--- config.mk ---
export PLATFORM = asap7
export DESIGN_NAME = insn_fetch_flat
export DESIGN_NICKNAME = d
export VERILOG_FILES = /design/src/rtl/insn_fetch_if.sv /design/src/rtl/insn_fetch.sv /design/src/flat_wrapper.sv
export SDC_FILE = /design/constraint.sdc
export NUM_CORES = 1
export LEC_CHECK = 0
export BUFFER_PORTS_ARGS = -buffer_cell BUFx4_ASAP7_75t_R
export CAP_MARGIN = 0
export CORE_MARGIN = 1
export CORE_UTILIZATION = 45
export CORNER = BC
export CTS_BUF_LIST = BUFx2_ASAP7_75t_R BUFx4_ASAP7_75t_R BUFx8_ASAP7_75t_R
export DETAILED_ROUTE_END_ITERATION = 12
export PLACE_DENSITY = 0.7
export SETUP_SLACK_MARGIN = 15.0
export SLEW_MARGIN = 0
export SYNTH_ARGS = -nofsm -noshare
export SYNTH_HDL_FRONTEND = slang
export SYNTH_SLANG_ARGS = --single-unit
--- constraint.sdc ---
# times in ps, capacitances in fF
create_clock -name clk -period 500 [get_ports clk]
set_input_delay 25 -clock clk [delete_from_list [all_inputs] [get_ports clk]]
set_output_delay 25 -clock clk [all_outputs]
set_load 2 [all_outputs]
--- src/rtl/insn_fetch_if.sv ---
// Fetch-unit bus bundle: instruction-memory request/response, decode-side
// handshake, redirect input and halt status.
interface insn_fetch_if #(
  parameter int INSN_WIDTH = 16,
  parameter int DATA_WIDTH = 16
);
  logic                  imem_req;
  logic [DATA_WIDTH-1:0] imem_addr;
  logic                  imem_ack;
  logic [INSN_WIDTH-1:0] imem_rdata;
  logic                  out_valid;
  logic [INSN_WIDTH-1:0] out_insn;
  logic [DATA_WIDTH-1:0] out_pc;
  logic                  out_ready;
  logic                  redirect_valid;
  logic [DATA_WIDTH-1:0] redirect_target;
  logic                  halted;

  // Fetch unit side
  modport master (
    output imem_req, imem_addr, out_valid, out_insn, out_pc, halted,
    input  imem_ack, imem_rdata, out_ready, redirect_valid, redirect_target
  );

  // Memory / decode / branch-unit side
  modport slave (
    input  imem_req, imem_addr, out_valid, out_insn, out_pc, halted,
    output imem_ack, imem_rdata, out_ready, redirect_valid, redirect_target
  );
endinterface

--- src/rtl/insn_fetch.sv ---
// Single-entry instruction fetch unit. Requests one word at pc, buffers the
// response for decode, and follows redirects. A redirect while a memory
// request is outstanding leaves that request in flight (FLUSH) so the memory
// handshake stays legal; its response is thrown away. Fetching a 16'h0 word
// (HLT) parks the unit until reset.
module insn_fetch #(
  parameter int                    INSN_WIDTH    = 16,
  parameter int                    DATA_WIDTH    = 16,
  parameter logic [DATA_WIDTH-1:0] START_ADDRESS = '0
) (
  input  logic          clk,
  input  logic          reset,
  insn_fetch_if.master  bus
);

  typedef enum logic [1:0] {FETCH, FLUSH, VALID, HALT} state_t;

  state_t                state_q, state_d;
  logic [DATA_WIDTH-1:0] pc_q, pc_d;
  logic [DATA_WIDTH-1:0] flush_addr_q;
  logic [DATA_WIDTH-1:0] out_pc_q;
  logic [INSN_WIDTH-1:0] out_insn_q;
  logic                  capture;
  logic                  latch_flush;

  // Next-state, next-pc and buffer-load decisions
  always_comb begin
    state_d     = state_q;
    pc_d        = pc_q;
    capture     = 1'b0;
    latch_flush = 1'b0;
    case (state_q)
      FETCH: begin
        if (bus.redirect_valid) begin
          pc_d = bus.redirect_target;
          if (!bus.imem_ack) begin
            // Request still outstanding: keep presenting it until it returns.
            state_d     = FLUSH;
            latch_flush = 1'b1;
          end
        end else if (bus.imem_ack) begin
          capture = 1'b1;
          state_d = VALID;
        end
      end
      FLUSH: begin
        if (bus.redirect_valid) pc_d = bus.redirect_target;
        if (bus.imem_ack) state_d = FETCH;
      end
      VALID: begin
        if (bus.redirect_valid) begin
          pc_d    = bus.redirect_target;
          state_d = FETCH;
        end else if (bus.out_ready) begin
          if (out_insn_q == '0) begin
            state_d = HALT;
          end else begin
            pc_d    = pc_q + DATA_WIDTH'(1);
            state_d = FETCH;
          end
        end
      end
      HALT:    state_d = HALT;
      default: state_d = FETCH;
    endcase
  end

  // State, pc and decode buffer registers
  always_ff @(posedge clk) begin
    if (reset) begin
      state_q    <= FETCH;
      pc_q       <= START_ADDRESS;
      out_insn_q <= '0;
      out_pc_q   <= '0;
    end else begin
      state_q <= state_d;
      pc_q    <= pc_d;
      if (capture) begin
        out_insn_q <= bus.imem_rdata;
        out_pc_q   <= pc_q;
      end
    end
  end

  // Address of the abandoned request, replayed on imem_addr while flushing
  always_ff @(posedge clk) begin
    if (latch_flush) flush_addr_q <= pc_q;
  end

  assign bus.imem_req  = !reset && ((state_q == FETCH) || (state_q == FLUSH));
  assign bus.imem_addr = (state_q == FLUSH) ? flush_addr_q : pc_q;
  assign bus.out_valid = (state_q == VALID);
  assign bus.out_insn  = out_insn_q;
  assign bus.out_pc    = out_pc_q;
  assign bus.halted    = (state_q == HALT);

endmodule

--- src/flat_wrapper.sv ---
// flat-port wrapper written by rule: the top's interface ports become plain ports
module insn_fetch_flat 
#(
  parameter int                    INSN_WIDTH    = 16,
  parameter int                    DATA_WIDTH    = 16,
  parameter logic [DATA_WIDTH-1:0] START_ADDRESS = '0
)
  (clk, reset, bus_imem_req, bus_imem_addr, bus_out_valid, bus_out_insn, bus_out_pc, bus_halted, bus_imem_ack, bus_imem_rdata, bus_out_ready, bus_redirect_valid, bus_redirect_target);
  insn_fetch_if #(.INSN_WIDTH(INSN_WIDTH), .DATA_WIDTH(DATA_WIDTH)) bus_i ();
  input  logic clk;
  input  logic reset;
  output wire logic [$bits(bus_i.imem_req)-1:0] bus_imem_req;
  output wire logic [$bits(bus_i.imem_addr)-1:0] bus_imem_addr;
  output wire logic [$bits(bus_i.out_valid)-1:0] bus_out_valid;
  output wire logic [$bits(bus_i.out_insn)-1:0] bus_out_insn;
  output wire logic [$bits(bus_i.out_pc)-1:0] bus_out_pc;
  output wire logic [$bits(bus_i.halted)-1:0] bus_halted;
  input wire logic [$bits(bus_i.imem_ack)-1:0] bus_imem_ack;
  input wire logic [$bits(bus_i.imem_rdata)-1:0] bus_imem_rdata;
  input wire logic [$bits(bus_i.out_ready)-1:0] bus_out_ready;
  input wire logic [$bits(bus_i.redirect_valid)-1:0] bus_redirect_valid;
  input wire logic [$bits(bus_i.redirect_target)-1:0] bus_redirect_target;
  assign bus_imem_req = bus_i.imem_req;
  assign bus_imem_addr = bus_i.imem_addr;
  assign bus_out_valid = bus_i.out_valid;
  assign bus_out_insn = bus_i.out_insn;
  assign bus_out_pc = bus_i.out_pc;
  assign bus_halted = bus_i.halted;
  assign bus_i.imem_ack = bus_imem_ack;
  assign bus_i.imem_rdata = bus_imem_rdata;
  assign bus_i.out_ready = bus_out_ready;
  assign bus_i.redirect_valid = bus_redirect_valid;
  assign bus_i.redirect_target = bus_redirect_target;
  insn_fetch #(.INSN_WIDTH(INSN_WIDTH), .DATA_WIDTH(DATA_WIDTH), .START_ADDRESS(START_ADDRESS)) u_core (.clk(clk), .reset(reset), .bus(bus_i));
endmodule
Yosys cells after proc, flatten, opt, wreduce, memory -nomap -nowiden --
Index checks and enable logic that the tools add are counted.
Cells by class: add/sub/neg operators 1, equal/unequal tests 9, multiplexer cells 20, reductions and logical operators 9
Operator list (number):
- 16-bit 2-to-1 mux | 5
- 16-bit case mux with 2 select lines | 1
- 16-bit by 1-bit adder with 16-bit output (second input constant) | 1
- 16-bit logical NOT | 1
- 2-bit 2-to-1 mux | 7
- 3-bit inequality test (second input constant) | 3
- 2-bit case mux with 4 select lines | 1
- 4-bit AND reduction | 2
- 1-bit 2-to-1 mux | 6
- 2-bit equality test (second input constant) | 2
- 3-bit by 1-bit inequality test with 1-bit output (second input constant) | 1
- 2-bit by 1-bit equality test with 1-bit output (second input constant) | 1
- 2-bit logical NOT | 1
- 2-bit by 1-bit inequality test with 1-bit output (second input constant) | 1
- 2-bit inequality test (second input constant) | 1
- 2-bit nonzero test | 1
- 2-bit OR reduction | 1
- 1-bit logical AND | 1
- 1-bit logical NOT | 1
- 1-bit logical OR | 1
Storage, ports and cells: register bits 66, output and inout port bits 51, logic and storage cells 44

Logic depth before layout (Yosys ltp) --
Gate-level depths: netlist of run 1.
depth in word-level cells 5, mapped depth 7, mapped depth without buffers 5

Worst setup path before layout of run 1 --
No wires, ideal clock.
path type register to register, from reg u_core.pc_q[3], to reg u_core.pc_q[15], library setup time 9.2 ps, arrival 210.3 ps, data required time 490.8 ps, path slack 280.5 ps, cell stages (with the launch flop) 8, buffers on the path 2, path through DFFHQNx1 -> BUFx6f -> OR5x2 -> OR5x1 -> BUFx3 -> OR4x1 -> AO21x1 -> AO32x1
Between the ends: word-level cells in the longest chain between the ends 5
Ends and longest elaborated chain:
- start: declaration | RTL line insn_fetch.sv:19 | logic [DATA_WIDTH-1:0] pc_q, pc_d;
- start signal: assignment | RTL line insn_fetch.sv:77 | pc_q <= pc_d;
- 16-bit by 1-bit adder with 16-bit output | RTL line insn_fetch.sv:58 | pc_d = pc_q + DATA_WIDTH'(1);
- 16-bit 2-to-1 mux | RTL line insn_fetch.sv:55 | if (out_insn_q == '0) begin
- 16-bit 2-to-1 mux | RTL line insn_fetch.sv:54 | end else if (bus.out_ready) begin
- 16-bit 2-to-1 mux | RTL line insn_fetch.sv:51 | if (bus.redirect_valid) begin
- 16-bit case mux with 2 select lines | RTL line insn_fetch.sv:32 | case (state_q)
No other way between the ends. The select of a mux whose other input is x is not followed. A chain may end at the register's enable or synchronous reset.

Worst setup path in the final report of run 1 --
from reg u_core.state_q[1], to reg u_core.pc_q[7]
Between the ends: word-level cells in the longest chain between the ends 4, elaborated cells on any way between the ends 10, those cells by class eq/ne (5); mux (1); reduce/logical (4)
Ends and longest elaborated chain:
- start: declaration | RTL line insn_fetch.sv:18 | state_t state_q, state_d;
- start signal: assignment | RTL line insn_fetch.sv:76 | state_q <= state_d;
- 2-bit by 1-bit equality test with 1-bit output or 2-bit logical NOT (tied branches) | RTL line insn_fetch.sv:32
- 2-bit OR reduction (no line)
- 2-bit by 1-bit inequality test with 1-bit output (no line) or 2-bit nonzero test (tied branches)
- 4-bit AND reduction (no line)
Several ways; a longest one is shown, not always the timed one.

==> results.toml, run 1 <==
[yosys]
synth_ff_type = "DFFHQNx1_ASAP7_75t_R"
post_synth_inst_count = 393
syn_avg_cell_area_um2 = 0.124
synth_nets = 430
netlist_top_cells_area = "DFFHQNx1_ASAP7_75t_R (39%), OA211x2_ASAP7_75t_R (9.8%), AOI21x1_ASAP7_75t_R (6.9%), BUFx2_ASAP7_75t_R (5.1%), NAND2x1_ASAP7_75t_R (4.8%)"
yosys_warnings = 1
netlist.top_cell.by_area = "DFFHQNx1_ASAP7_75t_R"
ys_async_sr_fraction = 0
synth_cell_type_count = 27
synth_top_cell_area_share = 0.394
yosysSeqAreaShare = 0.394
yosys_register_bits = 66
synth_area_um2 = 48.9

[detailed_routing]
detailroute.via_count = 3689
detailroute.wirelength.m3_um = 488
route.detailed.drc = 0
detailedRoute.firstIterationViolations = 94
detail_route.wl_per_cell_um = 1.91
wirelength_um = 1020
route.m4.wl_um = 118
detail_route.vias_per_cell = 6.91
drt-pass1-iter-count = 4
route.antenna.remaining_nets = 0
routed_length_on_m2_um = 372

[clock_tree]
cts.sinks = 66
postCtsSetupRepairBufs = 0
tritoncts_clock_tree = "done"
clock_root_buffer = "BUFx2_ASAP7_75t_R"
clk_transition_reported_paths_ps = 24
cts_buffers = 9
cts_max_path_buffers = 2
clock_latency_on_the_worst_skew_pair_ps = 46
htreeDepth = 3

[worst_setup_path]
crit_chain = "NOR2x1 > AND3x1 > AOI221x1 > OA211x2 > AOI211x1"
r2r-end = "u_core.pc_q[7]$_SDFFE_PP0P_"
critical_path_required_ps = 532
critical_path.max_stage_delay_ps = 92
setup.worst_path.class = "flop to flop"
worst_setup_path_start_kind = "flop"
origin_of_the_critical_flop_to_flop_path = "u_core.state_q[1]$_SDFFE_PP0P_"
timing.reg2reg.setup_slack_ps = 158
worst_r2r_path_depth = 5
end_kind = "flop"
worst-endpoint-arrival_ps = 375
cpMaxStageDelayCell = "DFFHQNx1_ASAP7_75t_R"
timing.critical_path.fanout_max = 27

[finish]
areaGrowthSynthToFinish_pct = 18.9
stdcell_count = 534
net_count_reported_at_finish = 491
insertedDiodeCount = 0
fraction_of_layout_instances_using_a_drive_strength_above_1 = 0.428
utilization = 0.547
fillCellCount = 584

[floorplan]
fp.dieArea_um2 = 154
design.core.area_um2 = 106
start_util = 0.460
die-height_um = 12.4
rows = 38
chipWidth_um = 12.4
pin_count = 88

[sta]
max_slew_vio_count = 0
unrepaired_setup_endpoints_after_global_routing = "no"
setup_total_negative_slack_ps = 0
achievable-frequency_ghz = 2.92
finClkSkew_ps = 4.96
final.min_clock_period_ps = 342
worst_slew_pin_slew_ps = 197
report.final.setup_viol = 0
worst_hold_slack_ps = 5.25
period_share = 0.684
hold_violations = 0
timing.max_slew.rel_slack = 0.385

[grt]
grt_max_degree = 49
total_grt_usage = 0.0839
grt_overflow = 0
grt_pass1_wl_um = 1660
vias_in_the_first_global_route = 3627

[placed_design]
dp.cells = 518
globalplace.congestion = 0.560
buffer_ports.inserted = 87
place.detailed.hpwl_um = 741

[worst_hold_path]
timing.hold.worst_path_depth = 3
worstHoldEndpoint = "u_core.pc_q[14]$_SDFFE_PP0P_"
min_from = "bus_redirect_target[14]"
worst_hold_path_type = "input port to flop"

[power_and_ir_drop]
ir_drop_worst_case_vdd_mv = 3.27
leakagePower_nw = 35.8
power_density_mw_per_mm2 = 9680

[outcome]
outcome = "completed"

[job]
drv.max_cap_violation_count = 0
[metal layers]
layer / global-route usage / up-vias / part of all wire
M1: - / 1468 / -
M2: 0.174 / 1923 / 0.36
M3: 0.167 / 251 / 0.48
M4: 0.0397 / 47 / 0.12
M5: 0.0305 / 0 / 0.039
M6: 0 / 0 / 0
M7: 0 / - / 0
[what timing repair did]
item | in CTS | in global routing
gates resized for setup | 0 | 0
hold buffers | 1 | 0
hold endpoints to repair | 3 | 0
[worst max path at each step]
stage,cells past startpoint,slack [ps],from,endpoint
5_1_grt,5,142,u_core.state_q[1]$_SDFFE_PP0P_,u_core.pc_q[7]$_SDFFE_PP0P_
3_3_place_gp,5,173,u_core.state_q[1]$_SDFFE_PP0P_,u_core.pc_q[7]$_SDFFE_PP0P_
2_1_floorplan,7,281,u_core.pc_q[3]$_SDFFE_PP0P_,u_core.pc_q[15]$_SDFFE_PP0P_
4_1_cts,5,160,u_core.state_q[1]$_SDFFE_PP0P_,u_core.pc_q[7]$_SDFFE_PP0P_
6_report,5,158,u_core.state_q[1]$_SDFFE_PP0P_,u_core.pc_q[7]$_SDFFE_PP0P_
3_5_place_dp,5,166,u_core.state_q[1]$_SDFFE_PP0P_,u_core.pc_q[5]$_SDFFE_PP0P_
[through the flow]
step,cell area [µm²],worst slack [ps],power [W]
after floorplan,48.9,281,0.000415
after global placement,57.1,173,0.000470
after detailed placement,57.1,166,0.000472
after CTS,58.2,160,0.000566
after global routing,58.2,142,0.000582
final,58.2,158,0.000563
[state kept, by name, summed over array words and instances (netlist names)]
signal and count:
u_core.bus.out_insn 16, u_core.bus.out_pc 16, u_core.flush_addr_q 16, u_core.pc_q 16, u_core.state_q 2
[synthesized netlist by cell type, types with 3 or more instances]
| cell | number |
|---|---|
| AO21x1_ASAP7_75t_R | 19 |
| BUFx2_ASAP7_75t_R | 34 |
| AOI21x1_ASAP7_75t_R | 29 |
| AO32x1_ASAP7_75t_R | 9 |
| OR2x2_ASAP7_75t_R | 21 |
| NOR2x1_ASAP7_75t_R | 13 |
| DFFHQNx1_ASAP7_75t_R | 66 |
| AND4x1_ASAP7_75t_R | 6 |
| AND3x1_ASAP7_75t_R | 22 |
| AND2x2_ASAP7_75t_R | 18 |
| OA21x2_ASAP7_75t_R | 12 |
| OA211x2_ASAP7_75t_R | 41 |
| INVx1_ASAP7_75t_R | 47 |
| OR4x1_ASAP7_75t_R | 4 |
| OR3x1_ASAP7_75t_R | 7 |
| NAND2x1_ASAP7_75t_R | 27 |
| AOI211x1_ASAP7_75t_R | 3 |
[cells by family (layout without fill, tap and decap cells)]
| logic type | Yosys count | in the layout | share of synthesized area |
|---|---|---|---|
| DFF | 66 | 66 | 0.394 |
| buffers and inverters | 85 | 150 | 0.102 |
| and+or+nand+nor | 121 | 121 | 0.222 |
| AOI/OAI and AO/OA | 121 | 121 | 0.283 |
[critical path, delay by kind of cell, from the launching register on]
family	cells	cell delay, ps
compound gates	3	118
flops	1	92
simple gates	2	112
[report_power, final]
part,switching [W],total (W),internal (W)
Sequential,0.0000328,0.000281,0.000248
Combinational,0.0000781,0.000182,0.000104
Clock,0.0000688,0.000100,0.0000315
Total,0.000180,0.000563,0.000383
[cell type report]
type                            count  area [µm²]  area share
Timing Repair Buffer               88        8.95       0.154
Multi-Input combinational cell    242        24.7       0.424
Inverter                           47        2.06      0.0353
Clock buffer                       11       0.802      0.0138
Sequential cell                    66        19.2       0.331
Clock inverter                      4       0.233     0.00401
Tap cell                           76        2.22      0.0381
[layout by cell type, fill, tap and decap left out, drive strengths merged]
cell type,instances
AO21,19
AND5,1
NOR2,13
AND4,6
AOI221,2
AOI211,3
AOI21,29
OR2,21
AND3,22
OAI22,1
AO32,9
AO22,2
OR4,4
OR5,2
OA21,12
DFFHQN,66
AO221,1
INV,51
BUF,99
AND2,18
OAI21,2
OR3,7
NAND2,27
OA211,41
Power figures use the tool's default switching activity.
==> inputs of run 2 (changes only) <==
Settings changed: ABC_AREA from default to 1, PLACE_DENSITY 0.7 to 0.69.
Clock period 500 ps to 355 ps, I/O delays scaled along.
==> run 2 against run 1 <==
Effect of this change:
- sequential power grew 38%
- clock power is 96% higher
- clock skew decreased by 2.1 ps
- global-route usage fell by 0.65 points
- sequential share of layout area shrank 4.3 points
- wire length grew 0.78%
- sequential cell count did not move
- count of clock-buffer cells in the layout rose by 3
- worst hold slack lost 2.5 ps
- synthesized cell count up 15%
- non-clock buffer count is 19 higher
- critical path type is now flop to output pin
- largest power group unchanged
- highest routed layer unchanged
==> results.toml, run 2 <==
[outcome]
outcome = "completed"

[yosys]
ys_async_sr_fraction = 0
synth_nets = 488
post_synth_fa_ha_maj_area_fraction = 0
synth_cell_type_count = 24
synth_compound_gate_area_share = 0.228
synth_area_um2 = 54.7
netlist.top_cell.by_area = "DFFHQNx1_ASAP7_75t_R"
post_synth_inst_count = 451
netlist_top_cells_area = "DFFHQNx1_ASAP7_75t_R (35%), NAND2x1_ASAP7_75t_R (12%), NOR2x1_ASAP7_75t_R (7.7%), OA211x2_ASAP7_75t_R (6.8%), INVx1_ASAP7_75t_R (5.4%)"
yosysSeqAreaShare = 0.352
synthXorXnorAreaFrac = 0.0176
yosys_warnings = 1
synthSimpleGateAreaFrac = 0.305
syn_avg_cell_area_um2 = 0.121
yosys_register_bits = 66
synth_comb_area_leader = "simple AND/OR/NAND/NOR gates"
synth_ff_type = "DFFHQNx1_ASAP7_75t_R"
post-synth-top-count-cell = "NAND2x1_ASAP7_75t_R"
synth_top_cell_area_share = 0.352
netlist_top_cells_count = "NAND2x1_ASAP7_75t_R (76), INVx1_ASAP7_75t_R (67), DFFHQNx1_ASAP7_75t_R (66)"

[grt]
grt_max_degree = 39
grt_overflow = 0
grt_pass1_wl_um = 1700
vias_in_the_first_global_route = 3782
total_grt_usage = 0.0774

[floorplan]
fp.dieArea_um2 = 170
die-height_um = 13.0
chipWidth_um = 13.0
design.core.area_um2 = 118
rows = 40
start_util = 0.462
pin_count = 88

[worst_setup_path]
timing.reg2reg.setup_slack_ps = 122
critical_path_required_ps = 337
worst_r2r_path_depth = 7
end_kind = "output pin"
timing.critical_path.fanout_max = 28
crit_path_start = "u_core.state_q[1]$_SDFFE_PP0P_"
r2r-end = "u_core.pc_q[12]$_SDFFE_PP0P_"
worst-endpoint-arrival_ps = 262
setup.worst_path.class = "flop to output pin"
origin_of_the_critical_flop_to_flop_path = "u_core.state_q[1]$_SDFFE_PP0P_"
worst_setup_path_start_kind = "flop"

[sta]
worst_slew_pin_slew_ps = 211
worst_hold_slack_ps = 2.74
finClkSkew_ps = 2.84
final.min_clock_period_ps = 280
max_slew_vio_count = 0
setup_total_negative_slack_ps = 0
unrepaired_setup_endpoints_after_global_routing = "no"
period_share = 0.787
achievable-frequency_ghz = 3.58
setup_slack_ps = 75.4
report.final.setup_viol = 0
hold_violations = 0
timing.max_slew.rel_slack = 0.339

[finish]
areaGrowthSynthToFinish_pct = 22.2
fraction_of_layout_instances_using_a_drive_strength_above_1 = 0.384
post_route_cell_area_um2 = 66.8
net_count_reported_at_finish = 582
insertedDiodeCount = 0
most_frequent_cells_in_the_layout = "BUFx4_ASAP7_75t_R (96), NAND2x1_ASAP7_75t_R (76), INVx1_ASAP7_75t_R (67), DFFHQNx1_ASAP7_75t_R (66), NOR2x1_ASAP7_75t_R (48)"
utilization = 0.564
mostFrequentLayoutCell = "BUFx4_ASAP7_75t_R"

[placed_design]
place.detailed.hpwl_um = 782
globalplace.congestion = 0.516
buffer_ports.inserted = 87
placed_area_um2 = 63.9
place_ws_ps = 121

[power_and_ir_drop]
power_density_mw_per_mm2 = 13200
ir_drop_worst_case_vdd_mv = 5.78
leakagePower_nw = 40.8

[job]
drv.max_cap_violation_count = 0

[detailed_routing]
route.m4.wl_um = 81
routed_length_on_m2_um = 445
detailroute.via_count = 3885
drt-pass1-iter-count = 2
wirelength_um = 1030
detailedRoute.firstIterationViolations = 72
route.antenna.remaining_nets = 0
detailroute.wirelength.m3_um = 463
route.detailed.drc = 0
detail_route.vias_per_cell = 6.17
detail_route.wl_per_cell_um = 1.63

[clock_tree]
clk_transition_reported_paths_ps = 16
cts_buffers = 9
cts.sinks = 66
tritoncts_clock_tree = "done"
clock_root_buffer = "BUFx4_ASAP7_75t_R"
postCtsSetupRepairBufs = 0
clock_latency_on_the_worst_skew_pair_ps = 45
htreeDepth = 3
cts_max_path_buffers = 2

[worst_hold_path]
worstHoldEndpoint = "u_core.pc_q[13]$_SDFFE_PP0P_"
worst_hold_path_type = "input port to flop"
timing.hold.worst_path_depth = 5
min_from = "bus_redirect_target[13]"
run 2: worst max-delay path, stage by stage, from the launching register on:
cell,delay [ps]
DFFHQNx1_ASAP7_75t_R,61
INVx1_ASAP7_75t_R,24
NOR2x1_ASAP7_75t_R,10
INVx1_ASAP7_75t_R,22
BUFx3_ASAP7_75t_R,39
NOR2x1_ASAP7_75t_R,13
AO21x1_ASAP7_75t_R,18
BUFx4_ASAP7_75t_R,19
run 2: what timing repair did:
item / in CTS / in global routing
hold endpoints to repair: 28 / 0
gates resized for setup: 0 / 0
hold buffers: 17 / 0
run 2: cells by family after synthesis:
logic type / count (synthesis)
xor+xnor: 6
simple gates: 171
flops: 66
compound gates: 115
buf+inv: 93
run 2: final cells by class:
| class | instances | area [µm²] |
|---|---|---|
| clock buffers | 14 | 1.49 |
| clock inverters | 2 | 0.131 |
| fillers | 654 | 51.6 |
| inverters | 69 | 3.06 |
| multi-input cells | 292 | 30.1 |
| flip-flops and latches | 66 | 19.2 |
| well taps | 80 | 2.33 |
| repair buffers | 107 | 10.4 |
run 2: stage by stage:
step / power (W) / cells
2_1_floorplan: 0.000616 / 451
3_3_place_gp: 0.000692 / 597
3_5_place_dp: 0.000694 / 597
4_1_cts: 0.000888 / 630
5_1_grt: 0.000912 / 630
6_report: 0.000884 / 630
run 2: where the power goes:
group / switching (W) / total (W) / internal [W]
sequential: 0.0000403 / 0.000388 / 0.000348
combinational: 0.000141 / 0.000300 / 0.000158
clock: 0.0000974 / 0.000196 / 0.0000985
total: 0.000279 / 0.000884 / 0.000605
run 2: worst max-delay path by stage:
stage,endpoint,slack (ps),cells past startpoint
floorplan,u_core.pc_q[2]$_SDFFE_PP0P_,179,8
global placement,u_core.pc_q[13]$_SDFFE_PP0P_,124,7
detailed placement,u_core.pc_q[13]$_SDFFE_PP0P_,121,7
CTS,bus_imem_addr[15],77,7
global route,bus_imem_addr[4],64,7
finish,bus_imem_addr[3],75,7
run 2: routing by layer:
metal,part of all wire,global-route usage,vias up
M3,0.45,0.144,189
M2,0.43,0.185,2024
M1,-,-,1616
M5,0.037,0.0277,0
M7,0,0,-
M6,0,0,0
M4,0.079,0.0232,56
==> inputs of run 3 (changes only) <==
Settings changed: ABC_AREA 1 to 0, PLACE_DENSITY 0.69 to 0.72.
Clock period 355 ps to 230 ps, I/O delays scaled along.
==> run 3 against run 2 <==
Effect of this change:
- wire length grew 2.2%
- final cell count shrank 8.7%
- final area down 6.9%
- sequential cell count is the same
- clock power increased by 28%
- die area down 9.0%
- non-clock buffer count grew 22
==> results.toml, run 3 (synthesis gave the netlist of run 1 again) <==
[outcome]
outcome = "completed"

[detailed_routing]
drt-pass1-iter-count = 2
routed_length_on_m2_um = 390
detail_route.vias_per_cell = 6.64
detail_route.wl_per_cell_um = 1.83
wirelength_um = 1050
detailedRoute.firstIterationViolations = 105
route.antenna.remaining_nets = 0
detailroute.via_count = 3816
route.m4.wl_um = 119
detailroute.wirelength.m3_um = 500
route.detailed.drc = 0

[worst_setup_path]
worst_setup_path_start_kind = "flop"
cpMaxStageDelayCell = "OR5x1_ASAP7_75t_R"
end_kind = "flop"
critical_path_required_ps = 274
r2r-end = "u_core.pc_q[15]$_SDFFE_PP0P_"
crit_chain = "OR5x2 > OR5x1 > OR4x1 > AO21x1 > AO32x1"
timing.reg2reg.setup_slack_ps = 20
crit_path_start = "u_core.pc_q[4]$_SDFFE_PP0P_"
setup.worst_path.class = "flop to flop"
origin_of_the_critical_flop_to_flop_path = "u_core.pc_q[4]$_SDFFE_PP0P_"
worst_r2r_path_depth = 5
critical_path.max_stage_delay_ps = 50
worst-endpoint-arrival_ps = 254
timing.critical_path.fanout_max = 9
critical_path.endpoint = "u_core.pc_q[15]$_SDFFE_PP0P_"

[floorplan]
design.core.area_um2 = 106
die-height_um = 12.4
start_util = 0.460
chipWidth_um = 12.4
pin_count = 88
rows = 38
fp.dieArea_um2 = 154

[clock_tree]
cts_buffers = 9
clock_root_buffer = "BUFx2_ASAP7_75t_R"
cts_max_path_buffers = 2
clock_latency_on_the_worst_skew_pair_ps = 45
tritoncts_clock_tree = "done"
htreeDepth = 3
clk_transition_reported_paths_ps = 24
cts.sinks = 66

[grt]
grt_pass1_wl_um = 1680
total_grt_usage = 0.0857
grt_max_degree = 34
vias_in_the_first_global_route = 3603
grt_overflow = 0

[sta]
max_slew_vio_count = 0
timing.max_slew.rel_slack = 0.762
setup_total_negative_slack_ps = 0
worst_slew_pin_slew_ps = 76.2
report.final.setup_viol = 0
unrepaired_setup_endpoints_after_global_routing = "no"
hold_violations = 0
finClkSkew_ps = 3.19
period_share = 0.913
final.min_clock_period_ps = 210
achievable-frequency_ghz = 4.76

[power_and_ir_drop]
power_density_mw_per_mm2 = 20700
leakagePower_nw = 39.9
design_power_total_w = 0.00129
ir_drop_worst_case_vdd_mv = 8.22

[placed_design]
place.detailed.hpwl_um = 777
buffer_ports.inserted = 87
dp.cells = 540
globalplace.congestion = 0.568

[worst_hold_path]
timing.hold.worst_path_depth = 4
worst_hold_path_type = "input port to flop"

[finish]
most_frequent_cells_in_the_layout = "BUFx4_ASAP7_75t_R (87), DFFHQNx1_ASAP7_75t_R (65), INVx1_ASAP7_75t_R (46), OA211x2_ASAP7_75t_R (41), AOI21x1_ASAP7_75t_R (29)"
net_count_reported_at_finish = 532
insertedDiodeCount = 0
fillCellCount = 593
fraction_of_layout_instances_using_a_drive_strength_above_1 = 0.481
areaGrowthSynthToFinish_pct = 27.2
mostFrequentLayoutCell = "BUFx4_ASAP7_75t_R"
stdcell_count = 575
utilization = 0.585

[job]
drv.max_cap_violation_count = 0
==> run 3: what timing repair did <==
item | CTS | global route
hold endpoints to repair | 11 | 5
pin swaps | 1 | 0
setup buffers | 2 | 3
resized for setup | 3 | 0
hold buffers | 10 | 5
setup endpoints to repair | 12 | 10
==> run 3: worst min-delay path by stage <==
stage,start,to,slack (ps)
5_1_grt,bus_redirect_target[14],u_core.pc_q[14]$_SDFFE_PP0P_,1
2_1_floorplan,reset,u_core.pc_q[2]$_SDFFE_PP0P_,18
4_1_cts,bus_redirect_target[5],u_core.pc_q[5]$_SDFFE_PP0P_,0.3
6_report,bus_redirect_target[14],u_core.pc_q[14]$_SDFFE_PP0P_,2
3_3_place_gp,reset,u_core.pc_q[5]$_SDFFE_PP0P_,35
3_5_place_dp,reset,u_core.pc_q[7]$_SDFFE_PP0P_,35
==> run 3: layout make-up <==
cell class,count,area (µm²),share of cell area
clock buffers,12,1.08,0.0173
repair buffers,129,12.7,0.204
well taps,76,2.22,0.0356
inverters,47,2.07,0.0333
multi-input cells,242,24.7,0.397
clock inverters,3,0.175,0.00281
flip-flops and latches,66,19.3,0.310
==> run 3: metrics by stage <==
stage | hold WS, ps | instance area (µm²) | setup slack (ps)
2_1_floorplan | 18.2 | 48.9 | 15.0
3_3_place_gp | 35.5 | 59.2 | 22.9
3_5_place_dp | 35.2 | 59.2 | 19.9
4_1_cts | 0.325 | 61.5 | 17.7
5_1_grt | 1.00 | 62.2 | 16.7
6_report | 2.42 | 62.2 | 20.1
==> run 3: power breakdown <==
part	switching [W]	internal (W)
combinational	0.000201	0.000250
sequential	0.0000483	0.000540
clock	0.000149	0.000100
total	0.000399	0.000891
==> run 3: per-layer routing <==
layer  up-vias  share of wire  GRT usage
M5           0          0.040     0.0346
M2        1996           0.37      0.182
M6           0              0          0
M1        1550              -          -
M4          51           0.11     0.0382
M7           -              0          0
M3         219           0.48      0.167
==> run 3: worst max-delay path, delay by kind of cell, from the launching register on <==
family / cells / cell delay, ps
flip-flops: 1 / 41
AO/OA/AOI/OAI: 2 / 36
AND/OR/NAND/NOR: 3 / 130
